`src/rtl/select_sequencer_pkg.sv`:
```
// Shared definitions for the select-code scan sequencer: mode encodings,
// FSM state constants and default widths.
package select_seq_pkg;

    localparam int SEL_WIDTH_DEF  = 4;
    localparam int HOLD_WIDTH_DEF = 8;

    typedef logic [1:0] mode_t;

    localparam mode_t MODE_UP       = 2'b00;
    localparam mode_t MODE_DOWN     = 2'b01;
    localparam mode_t MODE_PINGPONG = 2'b10;
    localparam mode_t MODE_SINGLE   = 2'b11;

    typedef logic [0:0] state_t;

    localparam state_t ST_IDLE = 1'b0;
    localparam state_t ST_RUN  = 1'b1;

endpackage

```
`src/rtl/select_sequencer_if.sv`:
```
// Command/status bundle between a scan controller and the select sequencer.
interface select_sequencer_if #(
    parameter int SEL_WIDTH  = 4,
    parameter int HOLD_WIDTH = 8
);
    logic                  start;
    logic                  stop;
    logic [1:0]            mode;
    logic [SEL_WIDTH-1:0]  first;
    logic [SEL_WIDTH-1:0]  last;
    logic [HOLD_WIDTH-1:0] hold;
    logic [SEL_WIDTH-1:0]  select;
    logic                  busy;
    logic                  step;
    logic                  done;

    modport master (
        output start, stop, mode, first, last, hold,
        input  select, busy, step, done
    );

    modport slave (
        input  start, stop, mode, first, last, hold,
        output select, busy, step, done
    );
endinterface

```
`src/rtl/select_sequencer_hold_timer.sv`:
```
// Loadable down-counter; expire is high whenever the count sits at zero.
module hold_timer #(
    parameter int WIDTH = 8
) (
    input  logic             clk,
    input  logic             rst,
    input  logic             load,
    input  logic [WIDTH-1:0] load_value,
    output logic             expire
);

    localparam logic [WIDTH-1:0] ONE = {{(WIDTH-1){1'b0}}, 1'b1};

    logic [WIDTH-1:0] count_q;
    logic [WIDTH-1:0] count_d;

    always_comb begin
        count_d = count_q;
        if (load) begin
            count_d = load_value;
        end else if (count_q != '0) begin
            count_d = count_q - ONE;
        end
    end

    always_ff @(posedge clk) begin
        if (rst) begin
            count_q <= '0;
        end else begin
            count_q <= count_d;
        end
    end

    assign expire = (count_q == '0);

endmodule

```
`src/rtl/select_sequencer.sv`:
```
// Scan sequencer: steps the decoder select code through a latched range in
// one of four modes, holding each value for a programmable number of cycles.
module select_sequencer
    import select_seq_pkg::*;
#(
    parameter int SEL_WIDTH  = SEL_WIDTH_DEF,
    parameter int HOLD_WIDTH = HOLD_WIDTH_DEF
) (
    input  logic              clk,
    input  logic              rst,
    select_sequencer_if.slave bus
);

    localparam logic [SEL_WIDTH-1:0]  SEL_ONE  = {{(SEL_WIDTH-1){1'b0}}, 1'b1};
    localparam logic [HOLD_WIDTH-1:0] HOLD_ONE = {{(HOLD_WIDTH-1){1'b0}}, 1'b1};

    state_t                state_q,  state_d;
    mode_t                 mode_q,   mode_d;
    logic [SEL_WIDTH-1:0]  first_q,  first_d;
    logic [SEL_WIDTH-1:0]  last_q,   last_d;
    logic [HOLD_WIDTH-1:0] reload_q, reload_d;
    logic [SEL_WIDTH-1:0]  select_q, select_d;
    logic                  dir_q,    dir_d;
    logic                  step_q,   step_d;
    logic                  done_q,   done_d;

    logic                  timer_load;
    logic [HOLD_WIDTH-1:0] timer_value;
    logic                  timer_expire;
    logic [HOLD_WIDTH-1:0] start_reload;

    logic [SEL_WIDTH-1:0]  next_code;
    logic                  next_dir;
    logic                  next_step;
    logic                  next_done;

    // Hold of zero behaves like one, so the timer reload is max(hold,1)-1.
    assign start_reload = (bus.hold == '0) ? '0 : (bus.hold - HOLD_ONE);

    hold_timer #(
        .WIDTH (HOLD_WIDTH)
    ) u_hold_timer (
        .clk        (clk),
        .rst        (rst),
        .load       (timer_load),
        .load_value (timer_value),
        .expire     (timer_expire)
    );

    // Successor of the current code once its hold has run out; all index
    // arithmetic wraps naturally at the select width.
    always_comb begin
        next_code = select_q;
        next_dir  = dir_q;
        next_step = 1'b1;
        next_done = 1'b0;
        case (mode_q)
            MODE_UP: begin
                next_code = (select_q == last_q) ? first_q : (select_q + SEL_ONE);
            end
            MODE_DOWN: begin
                next_code = (select_q == first_q) ? last_q : (select_q - SEL_ONE);
            end
            MODE_PINGPONG: begin
                if (first_q == last_q) begin
                    next_step = 1'b0;
                end else if (!dir_q) begin
                    if (select_q == last_q) begin
                        next_code = select_q - SEL_ONE;
                        next_dir  = 1'b1;
                    end else begin
                        next_code = select_q + SEL_ONE;
                    end
                end else begin
                    if (select_q == first_q) begin
                        next_code = select_q + SEL_ONE;
                        next_dir  = 1'b0;
                    end else begin
                        next_code = select_q - SEL_ONE;
                    end
                end
            end
            default: begin
                if (select_q == last_q) begin
                    next_step = 1'b0;
                    next_done = 1'b1;
                end else begin
                    next_code = select_q + SEL_ONE;
                end
            end
        endcase
    end

    always_comb begin
        state_d     = state_q;
        mode_d      = mode_q;
        first_d     = first_q;
        last_d      = last_q;
        reload_d    = reload_q;
        select_d    = select_q;
        dir_d       = dir_q;
        step_d      = 1'b0;
        done_d      = 1'b0;
        timer_load  = 1'b0;
        timer_value = reload_q;

        case (state_q)
            ST_IDLE: begin
                if (bus.start && !bus.stop) begin
                    state_d     = ST_RUN;
                    mode_d      = bus.mode;
                    first_d     = bus.first;
                    last_d      = bus.last;
                    reload_d    = start_reload;
                    select_d    = (bus.mode == MODE_DOWN) ? bus.last : bus.first;
                    dir_d       = 1'b0;
                    step_d      = 1'b1;
                    timer_load  = 1'b1;
                    timer_value = start_reload;
                end
            end
            default: begin
                // Stop outranks a coincident expiry: no advance, no pulses.
                if (bus.stop) begin
                    state_d = ST_IDLE;
                end else if (timer_expire) begin
                    timer_load = 1'b1;
                    select_d   = next_code;
                    dir_d      = next_dir;
                    step_d     = next_step;
                    done_d     = next_done;
                    if (next_done) begin
                        state_d = ST_IDLE;
                    end
                end
            end
        endcase
    end

    always_ff @(posedge clk) begin
        if (rst) begin
            state_q  <= ST_IDLE;
            mode_q   <= MODE_UP;
            first_q  <= '0;
            last_q   <= '0;
            reload_q <= '0;
            select_q <= '0;
            dir_q    <= 1'b0;
            step_q   <= 1'b0;
            done_q   <= 1'b0;
        end else begin
            state_q  <= state_d;
            mode_q   <= mode_d;
            first_q  <= first_d;
            last_q   <= last_d;
            reload_q <= reload_d;
            select_q <= select_d;
            dir_q    <= dir_d;
            step_q   <= step_d;
            done_q   <= done_d;
        end
    end

    assign bus.select = select_q;
    assign bus.busy   = (state_q == ST_RUN);
    assign bus.step   = step_q;
    assign bus.done   = done_q;

endmodule

```
`src/flat_wrapper.sv`:
```
// flat-port wrapper written by rule: the top's interface ports become plain ports
module select_sequencer_flat import select_seq_pkg::*;
#(
    parameter int SEL_WIDTH  = SEL_WIDTH_DEF,
    parameter int HOLD_WIDTH = HOLD_WIDTH_DEF
)
  (clk, rst, bus_start, bus_stop, bus_mode, bus_first, bus_last, bus_hold, bus_select, bus_busy, bus_step, bus_done);
  select_sequencer_if #(.SEL_WIDTH(SEL_WIDTH), .HOLD_WIDTH(HOLD_WIDTH)) bus_i ();
  input  logic clk;
  input  logic rst;
  input wire logic [$bits(bus_i.start)-1:0] bus_start;
  input wire logic [$bits(bus_i.stop)-1:0] bus_stop;
  input wire logic [$bits(bus_i.mode)-1:0] bus_mode;
  input wire logic [$bits(bus_i.first)-1:0] bus_first;
  input wire logic [$bits(bus_i.last)-1:0] bus_last;
  input wire logic [$bits(bus_i.hold)-1:0] bus_hold;
  output wire logic [$bits(bus_i.select)-1:0] bus_select;
  output wire logic [$bits(bus_i.busy)-1:0] bus_busy;
  output wire logic [$bits(bus_i.step)-1:0] bus_step;
  output wire logic [$bits(bus_i.done)-1:0] bus_done;
  assign bus_i.start = bus_start;
  assign bus_i.stop = bus_stop;
  assign bus_i.mode = bus_mode;
  assign bus_i.first = bus_first;
  assign bus_i.last = bus_last;
  assign bus_i.hold = bus_hold;
  assign bus_select = bus_i.select;
  assign bus_busy = bus_i.busy;
  assign bus_step = bus_i.step;
  assign bus_done = bus_i.done;
  select_sequencer #(.SEL_WIDTH(SEL_WIDTH), .HOLD_WIDTH(HOLD_WIDTH)) u_core (.clk(clk), .rst(rst), .bus(bus_i));
endmodule
```
`config.mk`:
```
export PLATFORM = ihp-sg13g2
export DESIGN_NAME = select_sequencer_flat
export DESIGN_NICKNAME = d
export VERILOG_FILES = /design/src/rtl/select_sequencer_pkg.sv /design/src/rtl/select_sequencer_if.sv /design/src/rtl/select_sequencer_hold_timer.sv /design/src/rtl/select_sequencer.sv /design/src/flat_wrapper.sv
export SDC_FILE = /design/constraint.sdc
export NUM_CORES = 1
export LEC_CHECK = 0
export ABC_AREA = 1
export BUFFER_PORTS_ARGS = -buffer_cell sg13g2_buf_2
export CAP_MARGIN = 40
export CORE_UTILIZATION = 45
export CTS_BUF_LIST = sg13g2_buf_8
export DETAILED_ROUTE_END_ITERATION = 8
export MAX_ROUTING_LAYER = Metal4
export PLACE_DENSITY = 0.75
export SYNTH_ARGS = -nofsm -noshare
export SYNTH_HDL_FRONTEND = slang
export SYNTH_SLANG_ARGS = --single-unit
```
`constraint.sdc`:
```
create_clock -name clk -period 1.55 [get_ports clk]
set_input_delay 0.2325 -clock clk [delete_from_list [all_inputs] [get_ports clk]]
set_output_delay 0.2325 -clock clk [all_outputs]
set_load 0.02 [all_outputs]
```
==> reports/metrics.csv, run 1 <==
stage,metric,value,unit
route,routed len/inst,19.65,um
global_routing,global-route wire length before repair,12570,um
worst_hold_path,Hold Path Class,in2reg,
finish,# nets final,401,
global_routing,grt ovf,0,
finish,diode count,0,
setup_path,Critical-path top delay cell,nand3_1,
route,drt total wl,7525,um
status,status,"complete, no violations",
clocking,deepest clock path buffer count,2,
clocking,post-CTS setup buffer count,0,
route,Via density,5.373,
timing,Final min period,1394,ps
route,DRT Pass-1 Iters,4,
timing,Setup TNS,0,ps
synthesis,cell count after synthesis,302,
die,Chip Height,130.2,um
finish,share of layout cells above drive strength 1,14.10,%
setup_path,critical path endpoint category,flop,
timing,final period utilization,89.92,%
die,Core ar.,8578,um2
clocking,Worst-path clk slew,30,ps
synthesis,"Distinct cells, synth",29,
die,Tapcells,0,
synthesis,synthesized flop and latch total,34,
timing,# setup viols final,0,
die,Rows,24,
timing,worst setup margin,156.2,ps
die,Die ar.,16940,um2
power,Power Dens Cells,566.4,nW/um2
power,VDD IR-drop max,3.682,mV
timing,max-fanout violation count,0,
placed_design,pre-CTS setup slack,135.6,ps
route,ANT nets after route,0,
route,DRC,0,
global_routing,vias in the first global route,2135,
synthesis,register area share after synthesis,40.87,%
setup_path,CP max stage delay,280,ps
setup_path,Critical Path Start Type,flop,
die,IO Count,29,
finish,"most common cell after layout, fill and taps aside",nand2_1,
synthesis,Syn. warnings,1,
die,width of the die,130.2,um
clocking,TritonCTS Buffers,9,
timing,RSZ-0062 raised after global routing,no,
timing,fmax,717.5,MHz
clocking,TritonCTS clock tree,built,
placed_design,PortBufs,28,
synthesis,syn_area_per_cell,13.49,um2
clocking,Clock Latency Late Sink,170,ps
setup_path,Crit path top cell by count,inv_1,
placed_design,HPWL after detailed placement,6118,um
clocking,Root Driver,buf_8,
setup_path,CP top delay family,buffers and inverters,
timing,Max transition margin,87.69,%
finish,highest-count cells in the layout ignoring fill and taps,"nand2_1 (47), inv_1 (40), dfrbpq_1 (34), tiehi (34)",
die,Starting Density,47.50,%
setup_path,"Max FO, Critical Path",8,
global_routing,antenna violations before repair,0,
timing,Hold Fails Final Rpt,0,
synthesis,Synth Flop Type,dfrbpq_1,
clocking,hold buffer count at CTS,0,
setup_path,Critical Path RT,1600,ps
setup_path,crit path buf inv count,3,
finish,area delta synth->final,18.83,%
global_routing,GRT Overall Usage,9.139,%
timing,Layout Skew,2.511,ps
clocking,total clock sinks,34,
global_routing,pin count of the biggest net entering global routing,9,
timing,Worst Max-Slew Pin Slew,308.7,ps
setup_path,critical path type,reg2reg,
route,total number of vias,2058,
synthesis,cell area after synthesis,4075,um2
timing,max-slew violations,0,
flow_run,# Max-Cap Violations,0,
setup_path,Worst EP arrival,1440,ps
placed_design,Final GP Congestion,0.6252,
route,Starting DRT DRC Count,92,
finish,Fillers,507,
setup_path,worst path cell trace,inv_1 > nand3_1 > inv_1 > buf_1 > o21ai_1 > nor2_1 > nor3_2,
power,leak pwr,251.9,nW
clocking,H-Tree Depth,3,
-- layout make-up --
type	count	area (um2)	area share (%)
timing repair buffer	42	355.6	7.344
inverter	35	196.0	4.046
tie	34	246.8	5.096
multi-input combinational	223	2134	44.06
clock inverter	6	32.66	0.6744
sequential	34	1666	34.39
clock buffer	9	212.3	4.384
-- per-stage QoR --
step                cells  util, %  instance area [um2]  hold WS [ps]  power [mW]
finish                383    56.45                 4843         219.3       2.743
global route          383    56.45                 4843         216.5       2.887
floorplan             335        -                 4315         288.8       1.889
global placement      368    53.55                 4594         327.1       2.029
CTS                   383    56.41                 4839         215.1       2.756
detailed placement    368    53.55                 4594         329.6       2.045
-- state kept, by name, summed over array words and instances (netlist names) --
signal	flops
u_core.bus.busy	1
u_core.bus.done	1
u_core.bus.select	4
u_core.bus.step	1
u_core.dir_q	1
u_core.first_q	4
u_core.last_q	4
u_core.mode_q	2
u_core.reload_q	8
u_core.u_hold_timer.count_q	8
-- power breakdown --
part / internal (mW) / switching, mW / total (mW)
Clock: 0.437 / 0.263 / 0.700
Combinational: 0.278 / 0.366 / 0.644
Sequential: 1.34 / 0.0622 / 1.40
Total: 2.05 / 0.691 / 2.74
-- synth_stat cells, drive strengths merged, types with 8 or more instances --
master | number | share of area (%)
a21oi | 30 | 6.9
and2 | 8 | 1.8
buf | 9 | 1.9
dfrbpq | 34 | 41
inv | 35 | 4.8
nand2 | 50 | 9.2
nand2b | 11 | 2.7
nand3 | 19 | 4.2
nor2 | 29 | 5.4
nor3 | 9 | 2.7
o21ai | 27 | 6.0
xnor2 | 17 | 6.1
xor2 | 10 | 3.6
-- worst paths after layout --
kind,from,endpoint,slack [ps],cells past startpoint
max,u_core.bus.busy,u_core.u_hold_timer.count_q[4],160,7
min,rst,u_core.u_hold_timer.count_q[7],220,2
max reg2reg,u_core.bus.busy,u_core.u_hold_timer.count_q[4],160,7
min reg2reg,u_core.mode_q[0],u_core.mode_q[0],330,2
-- layer usage --
layer	track usage, %	vias up	routed length, um
Metal1	-	1125	-
Metal2	16.88	906	4190
Metal3	10.18	27	3160
Metal4	0	0	174
Metal5	-	-	0
-- worst register-to-register path, delay by kind of cell, from the launching register on --
kind                   cells  stage delay [ps]
buffers and inverters      3              530
and+or+nand+nor            3              420
DFF                        1              210
AOI/OAI and AO/OA          1              110
-- repair_timing --
item | in CTS | in global routing
gates resized for setup | 0 | 1
hold endpoints to repair | 0 | 0
setup endpoints to repair | 0 | 2
-- kinds of logic after synthesis --
kind of cell | after synthesis | synth area share, %
flip-flops | 34 | 40.87
XOR/XNOR | 27 | 9.617
AND/OR/NAND/NOR | 137 | 29.16
buffers and inverters | 44 | 6.679
AO/OA/AOI/OAI | 59 | 13.49
other | 1 | 0.1781
Power figures use the tool's default switching activity.
==> run 2, diff against run 1 <==
--- a/config.mk
+++ b/config.mk
@@ -6,13 +6,13 @@
 export NUM_CORES = 1
 export LEC_CHECK = 0
 export ABC_AREA = 1
-export BUFFER_PORTS_ARGS = -buffer_cell sg13g2_buf_2
 export CAP_MARGIN = 40
 export CORE_UTILIZATION = 45
 export CTS_BUF_LIST = sg13g2_buf_8
 export DETAILED_ROUTE_END_ITERATION = 8
+export DONT_BUFFER_PORTS = 1
 export MAX_ROUTING_LAYER = Metal4
-export PLACE_DENSITY = 0.75
+export PLACE_DENSITY = 0.66
 export SYNTH_ARGS = -nofsm -noshare
 export SYNTH_HDL_FRONTEND = slang
 export SYNTH_SLANG_ARGS = --single-unit
==> reports/metrics.csv, run 2 (synthesized netlist as in run 1, its figures left out) <==
stage,metric,value,unit,change
timing,Max transition margin,89.35,%,+1.7 points
die,Core ar.,8578,um2,unchanged
setup_path,R2R Setup Slk,170,ps,+20 ps
placed_design,PortBufs,0,,-100%
timing,Setup TNS,0,ps,unchanged
die,Chip Height,130.2,um,unchanged
setup_path,Critical-path top delay cell,dfrbpq_1,,
finish,area delta synth->final,13.22,%,
setup_path,"Max FO, Critical Path",6,,-2
setup_path,critical path type,reg2reg,,
route,DRC,0,,unchanged
power,VDD IR-drop max,8.678,mV,+140%
timing,hold slack,117.7,ps,-101.6 ps
timing,worst setup margin,172.7,ps,+16.41 ps
route,routed len/inst,21.03,um,+7.0%
clocking,post-CTS setup buffer count,0,,unchanged
die,Die ar.,16940,um2,unchanged
clocking,TritonCTS Buffers,9,,unchanged
placed_design,pre-CTS setup slack,180.5,ps,+44.89 ps
timing,Layout Skew,4.004,ps,+1.493 ps
timing,RSZ-0062 raised after global routing,no,,
clocking,TritonCTS clock tree,built,,
setup_path,Critical path origin,u_core.u_hold_timer.count_q[0],,
setup_path,Critical Path RT,1600,ps,about the same
worst_hold_path,Hold Path Class,in2reg,,
route,Via density,5.538,,+3.1%
die,Tapcells,0,,unchanged
finish,"most common cell after layout, fill and taps aside",nand2_1,,
global_routing,antenna violations before repair,0,,unchanged
setup_path,worst path cell trace,nor2_2 > nand2b_2 > nor2_2 > nand2b_2 > nor3_2 > nand3_1 > nand2_2 > nand2_2 > inv_4 > buf_1 > nand2_1 > o21ai_1 > nor2_1,,
clocking,hold buffer count at CTS,0,,unchanged
status,status,"complete, no violations",,
power,leak pwr,260.9,nW,+3.6%
clocking,Clock Latency Late Sink,170,ps,about the same
power,Power Dens Cells,589.3,nW/um2,+4.1%
timing,fmax,726.0,MHz,+1.2%
timing,max-slew violations,0,,unchanged
setup_path,Critical Path Start Type,flop,,
placed_design,Final GP Congestion,0.5853,,-6.4%
global_routing,pin count of the biggest net entering global routing,13,,+4
timing,Hold Fails Final Rpt,0,,unchanged
setup_path,CP max stage delay,200,ps,-80 ps
setup_path,FF-to-FF Start,u_core.u_hold_timer.count_q[0],,
finish,diode count,0,,unchanged
clocking,post-CTS sizing,0,,unchanged
placed_design,placed instance count,344,,-6.5%
power,total power,2.719,mW,-0.86%
clocking,deepest clock path buffer count,2,,unchanged
timing,Final min period,1377,ps,-16.41 ps
clocking,Worst-path clk slew,30,ps,about the same
die,IO Count,29,,unchanged
global_routing,global-route wire length before repair,11970,um,-4.8%
route,Starting DRT DRC Count,94,,+2.2%
setup_path,Worst EP arrival,1430,ps,about the same
die,Starting Density,47.50,%,unchanged
global_routing,grt ovf,0,,unchanged
die,Rows,24,,unchanged
setup_path,Critical path destination,u_core.u_hold_timer.count_q[7],,
die,width of the die,130.2,um,unchanged
global_routing,vias in the first global route,1966,,-7.9%
finish,# nets final,377,,-6.0%
finish,highest-count cells in the layout ignoring fill and taps,"nand2_1 (47), inv_1 (40), dfrbpq_1 (34), tiehi (34), a21oi_1 (28)",,
route,ANT nets after route,0,,unchanged
clocking,Root Driver,buf_8,,
finish,Final Instance Count excl. Fillers,359,,-6.3%
route,total number of vias,1988,,-3.4%
timing,final period utilization,88.86,%,-1.1 points
timing,# setup viols final,0,,unchanged
setup_path,RR Endpoint,u_core.u_hold_timer.count_q[7],,
finish,largest registers,"u_core.reload_q: 8 flops, u_core.u_hold_timer.count_q: 8 flops",,
flow_run,# Max-Cap Violations,0,,unchanged
finish,share of layout cells above drive strength 1,6.964,%,-7.1 points
setup_path,R2R cell count,13,,+6
placed_design,HPWL after detailed placement,6116,um,about the same
setup_path,critical path endpoint category,flop,,
route,DRT Pass-1 Iters,4,,unchanged
clocking,H-Tree Depth,3,,unchanged
clocking,total clock sinks,34,,unchanged
global_routing,GRT Overall Usage,8.735,%,-0.40 points
route,drt total wl,7548,um,+0.31%
timing,max-fanout violation count,0,,unchanged
timing,Worst Max-Slew Pin Slew,267.1,ps,-41.63 ps
run 2: final cells by class:
class	count	area [um2]
clock buffer	9	212.3
clock inverter	6	32.66
fill	522	3964
inverter	35	196.0
multi-input combinational	223	2130
sequential	34	1666
tie	34	246.8
timing repair buffer	18	130.6
run 2: how the worst min path moves through the flow:
stage | from | slack [ps] | cells after the start | to
after floorplan | rst | 290 | 1 | u_core.u_hold_timer.count_q[1]
after global placement | rst | 290 | 1 | u_core.u_hold_timer.count_q[5]
after detailed placement | rst | 290 | 1 | u_core.u_hold_timer.count_q[5]
after CTS | rst | 120 | 1 | u_core.u_hold_timer.count_q[5]
after global routing | rst | 110 | 1 | u_core.reload_q[7]
final | rst | 120 | 1 | u_core.bus.select[1]
run 2: critical path: cells and delay by family (launching register included):
kind            cells  cell delay [ps]
compound gates      1               50
simple gates       10              830
buf+inv             2              180
flops               1              200
run 2: per-stage QoR:
stage / util, % / area [um2]
after global routing: 53.79 / 4614
after CTS: 53.79 / 4614
after global placement: 50.93 / 4369
after detailed placement: 50.93 / 4369
final: 53.79 / 4614
after floorplan: - / 4315
run 2: per-layer routing:
layer	vias to the layer above	wire length (um)	track usage [%]
Metal1	1078	-	-
Metal2	867	4157	16.33
Metal5	-	0	-
Metal3	43	3184	9.505
Metal4	0	205	0.1101
run 2: report_power, final:
group	internal (mW)	switching [mW]
Combinational	0.260	0.346
Clock	0.438	0.274
Sequential	1.34	0.0651
==> run 3, diff against run 2 <==
--- a/config.mk
+++ b/config.mk
@@ -7,12 +7,13 @@
 export LEC_CHECK = 0
 export ABC_AREA = 1
 export CAP_MARGIN = 40
+export CORE_MARGIN = 22
 export CORE_UTILIZATION = 45
-export CTS_BUF_LIST = sg13g2_buf_8
 export DETAILED_ROUTE_END_ITERATION = 8
 export DONT_BUFFER_PORTS = 1
 export MAX_ROUTING_LAYER = Metal4
 export PLACE_DENSITY = 0.66
+export SETUP_SLACK_MARGIN = 0.4
 export SYNTH_ARGS = -nofsm -noshare
 export SYNTH_HDL_FRONTEND = slang
 export SYNTH_SLANG_ARGS = --single-unit
==> reports/metrics.csv, run 3 (synthesized netlist as in run 1, its figures left out) <==
stage,metric,value,unit,change
status,status,"complete, no violations",,
power,P_sw,0.7467,mW,+9.0%
clocking,TritonCTS Buffers,9,,unchanged
global_routing,GRT Overall Usage,8.406,%,-0.33 points
global_routing,global-route wire length before repair,12960,um,+8.3%
power,Int Pwr,1.990,mW,-2.1%
placed_design,PortBufs,0,,unchanged
die,Tapcells,0,,unchanged
timing,fmax,750.2,MHz,+3.3%
setup_path,"Max FO, Critical Path",3,,-3
placed_design,Final GP Congestion,0.6277,,+7.2%
finish,share of layout cells above drive strength 1,18.58,%,+12 points
route,Via density,5.425,,-2.0%
clocking,Worst-path clk slew,40,ps,about the same
timing,max-fanout violation count,0,,unchanged
die,Core ar.,8622,um2,+0.51%
power,VDD IR-drop max,3.875,mV,-55%
timing,Worst Max-Slew Pin Slew,246.1,ps,-21.00 ps
route,total number of vias,2132,,+7.2%
finish,highest-count cells in the layout ignoring fill and taps,"inv_1 (38), buf_1 (37), nand2_1 (34), tiehi (34)",,
die,Starting Density,47.26,%,-0.24 points
global_routing,pin count of the biggest net entering global routing,13,,unchanged
finish,"most common cell after layout, fill and taps aside",inv_1,,
power,Switching Share,27.28,%,+2.1 points
timing,Max transition margin,90.19,%,+0.84 points
clocking,deepest clock path buffer count,2,,unchanged
timing,max-slew violations,0,,unchanged
die,width of the die,139.2,um,+6.9%
route,DRC,0,,unchanged
finish,largest registers,"u_core.reload_q: 8 flops, u_core.u_hold_timer.count_q: 8 flops",,
die,Chip Height,139.2,um,+6.9%
finish,diode count,0,,unchanged
timing,Setup TNS,0,ps,unchanged
route,routed len/inst,21.28,um,+1.2%
setup_path,Worst EP arrival,1440,ps,about the same
route,DRT Pass-1 Iters,4,,unchanged
power,Power Dens Cells,547.2,nW/um2,-7.1%
timing,final period utilization,85.99,%,-2.9 points
route,drt total wl,8362,um,+11%
route,ANT nets after route,0,,unchanged
finish,# nets final,410,,+8.8%
power,leak pwr,243.8,nW,-6.6%
finish,area delta synth->final,22.75,%,
setup_path,Critical Path RT,1660,ps,+60 ps
die,IO Count,29,,unchanged
flow_run,# Max-Cap Violations,0,,unchanged
clocking,H-Tree Depth,3,,unchanged
placed_design,HPWL after detailed placement,6206,um,+1.5%
timing,Hold Fails Final Rpt,0,,unchanged
setup_path,critical path type,reg2reg,,
setup_path,critical path endpoint category,flop,,
timing,Layout Skew,7.721,ps,+3.717 ps
global_routing,vias in the first global route,2145,,+9.1%
placed_design,placed instance count,340,,-1.2%
setup_path,Critical Path Start Type,flop,,
worst_hold_path,Hold Path Class,in2reg,,
global_routing,grt ovf,0,,unchanged
global_routing,antenna violations before repair,0,,unchanged
placed_design,pre-CTS setup slack,174.8,ps,-5.691 ps
timing,# setup viols final,0,,unchanged
die,Die ar.,19370,um2,+14%
setup_path,R2R Setup Slk,220,ps,+40 ps
route,Starting DRT DRC Count,143,,+52%
timing,worst setup margin,217.1,ps,+44.43 ps
timing,RSZ-0062 raised after global routing,yes,,
clocking,Root Driver,buf_4,,
timing,Final min period,1333,ps,-44.43 ps
finish,Final Instance Count excl. Fillers,393,,+9.5%
clocking,total clock sinks,34,,unchanged
power,Gate power share,31.5,%,+9.2 points
power,Reg power frac,51.6,%,about the same
die,Rows,24,,unchanged
power,Clk pwr share,16.9,%,-9.3 points
clocking,Clock Latency Late Sink,230,ps,+60 ps
clocking,TritonCTS clock tree,built,,
-- run 3: cell count changes in the layout (fill, tap and decap cells not counted), moves of 5 or more --
cell      delta
buf_1       +19
nand2_1     -13
nand2_2     +13
buf_4       +11
buf_2        +9
dfrbpq_1     -7
dfrbpq_2     +7
a21oi_1      -5
a21oi_2      +5
buf_8        -5
-- run 3: cell type report --
type | instances | area, um2
multi-input combinational | 223 | 2237
inverter | 35 | 203.2
timing repair buffer | 51 | 466.3
sequential | 34 | 1678
tie | 34 | 246.8
clock inverter | 6 | 32.66
clock buffer | 10 | 137.9
fill | 503 | 3620
-- run 3: final timing paths --
path | start | to | cells past startpoint
worst max-delay path | u_core.u_hold_timer.count_q[0] | u_core.u_hold_timer.count_q[4] | 14
worst min-delay path | rst | u_core.u_hold_timer.count_q[0] | 1
worst max register to register | u_core.u_hold_timer.count_q[0] | u_core.u_hold_timer.count_q[4] | 14
worst min register to register | u_core.mode_q[0] | u_core.mode_q[0] | 2
-- run 3: routing by layer --
layer   share of wire, %  vias up  global-route usage [%]  wire length (um)
Metal1                 -     1141                       -                 -
Metal2                50      949                   14.45              4174
Metal3                47       42                   10.18              3897
Metal4               3.5        0                       0               289
Metal5                 0        -                       -                 0
-- run 3: critical path, cell delays in order, from the launching register on --
cell	delay [ps]
dfrbpq_2	200
nor2_2	70
nand2b_2	70
nor2_2	80
buf_1	80
buf_1	60
buf_1	60
buf_2	70
buf_1	60
buf_1	60
buf_1	60
buf_1	70
xor2_1	120
a21oi_2	80
nor3_2	60
-- run 3: through the flow --
step	area (um2)	total power, mW	hold slack, ps	utilization, %
after floorplan	4360	1.907	288.8	-
after global placement	4360	2.010	293.3	50.57
after detailed placement	4360	2.022	295.7	50.57
after CTS	4814	2.653	50.28	55.83
after global routing	5002	2.896	38.28	58.02
final	5002	2.737	52.12	58.02
-- run 3: power by group through the flow --
stage	Sequential, mW	Clock (mW)	Combinational [mW]
2_1_floorplan	1.40	0	0.505
3_3_place_gp	1.42	0	0.592
3_5_place_dp	1.42	0	0.602
4_1_cts	1.41	0.481	0.761
5_1_grt	1.42	0.519	0.957
6_report	1.41	0.464	0.862
-- run 3: timing repair --
item,in CTS,in global routing
pin swaps,19,20
hold buffers,0,0
gates cloned,0,0
setup buffers,29,8
endpoints found under the setup margin,32,23
gates resized for setup,16,24
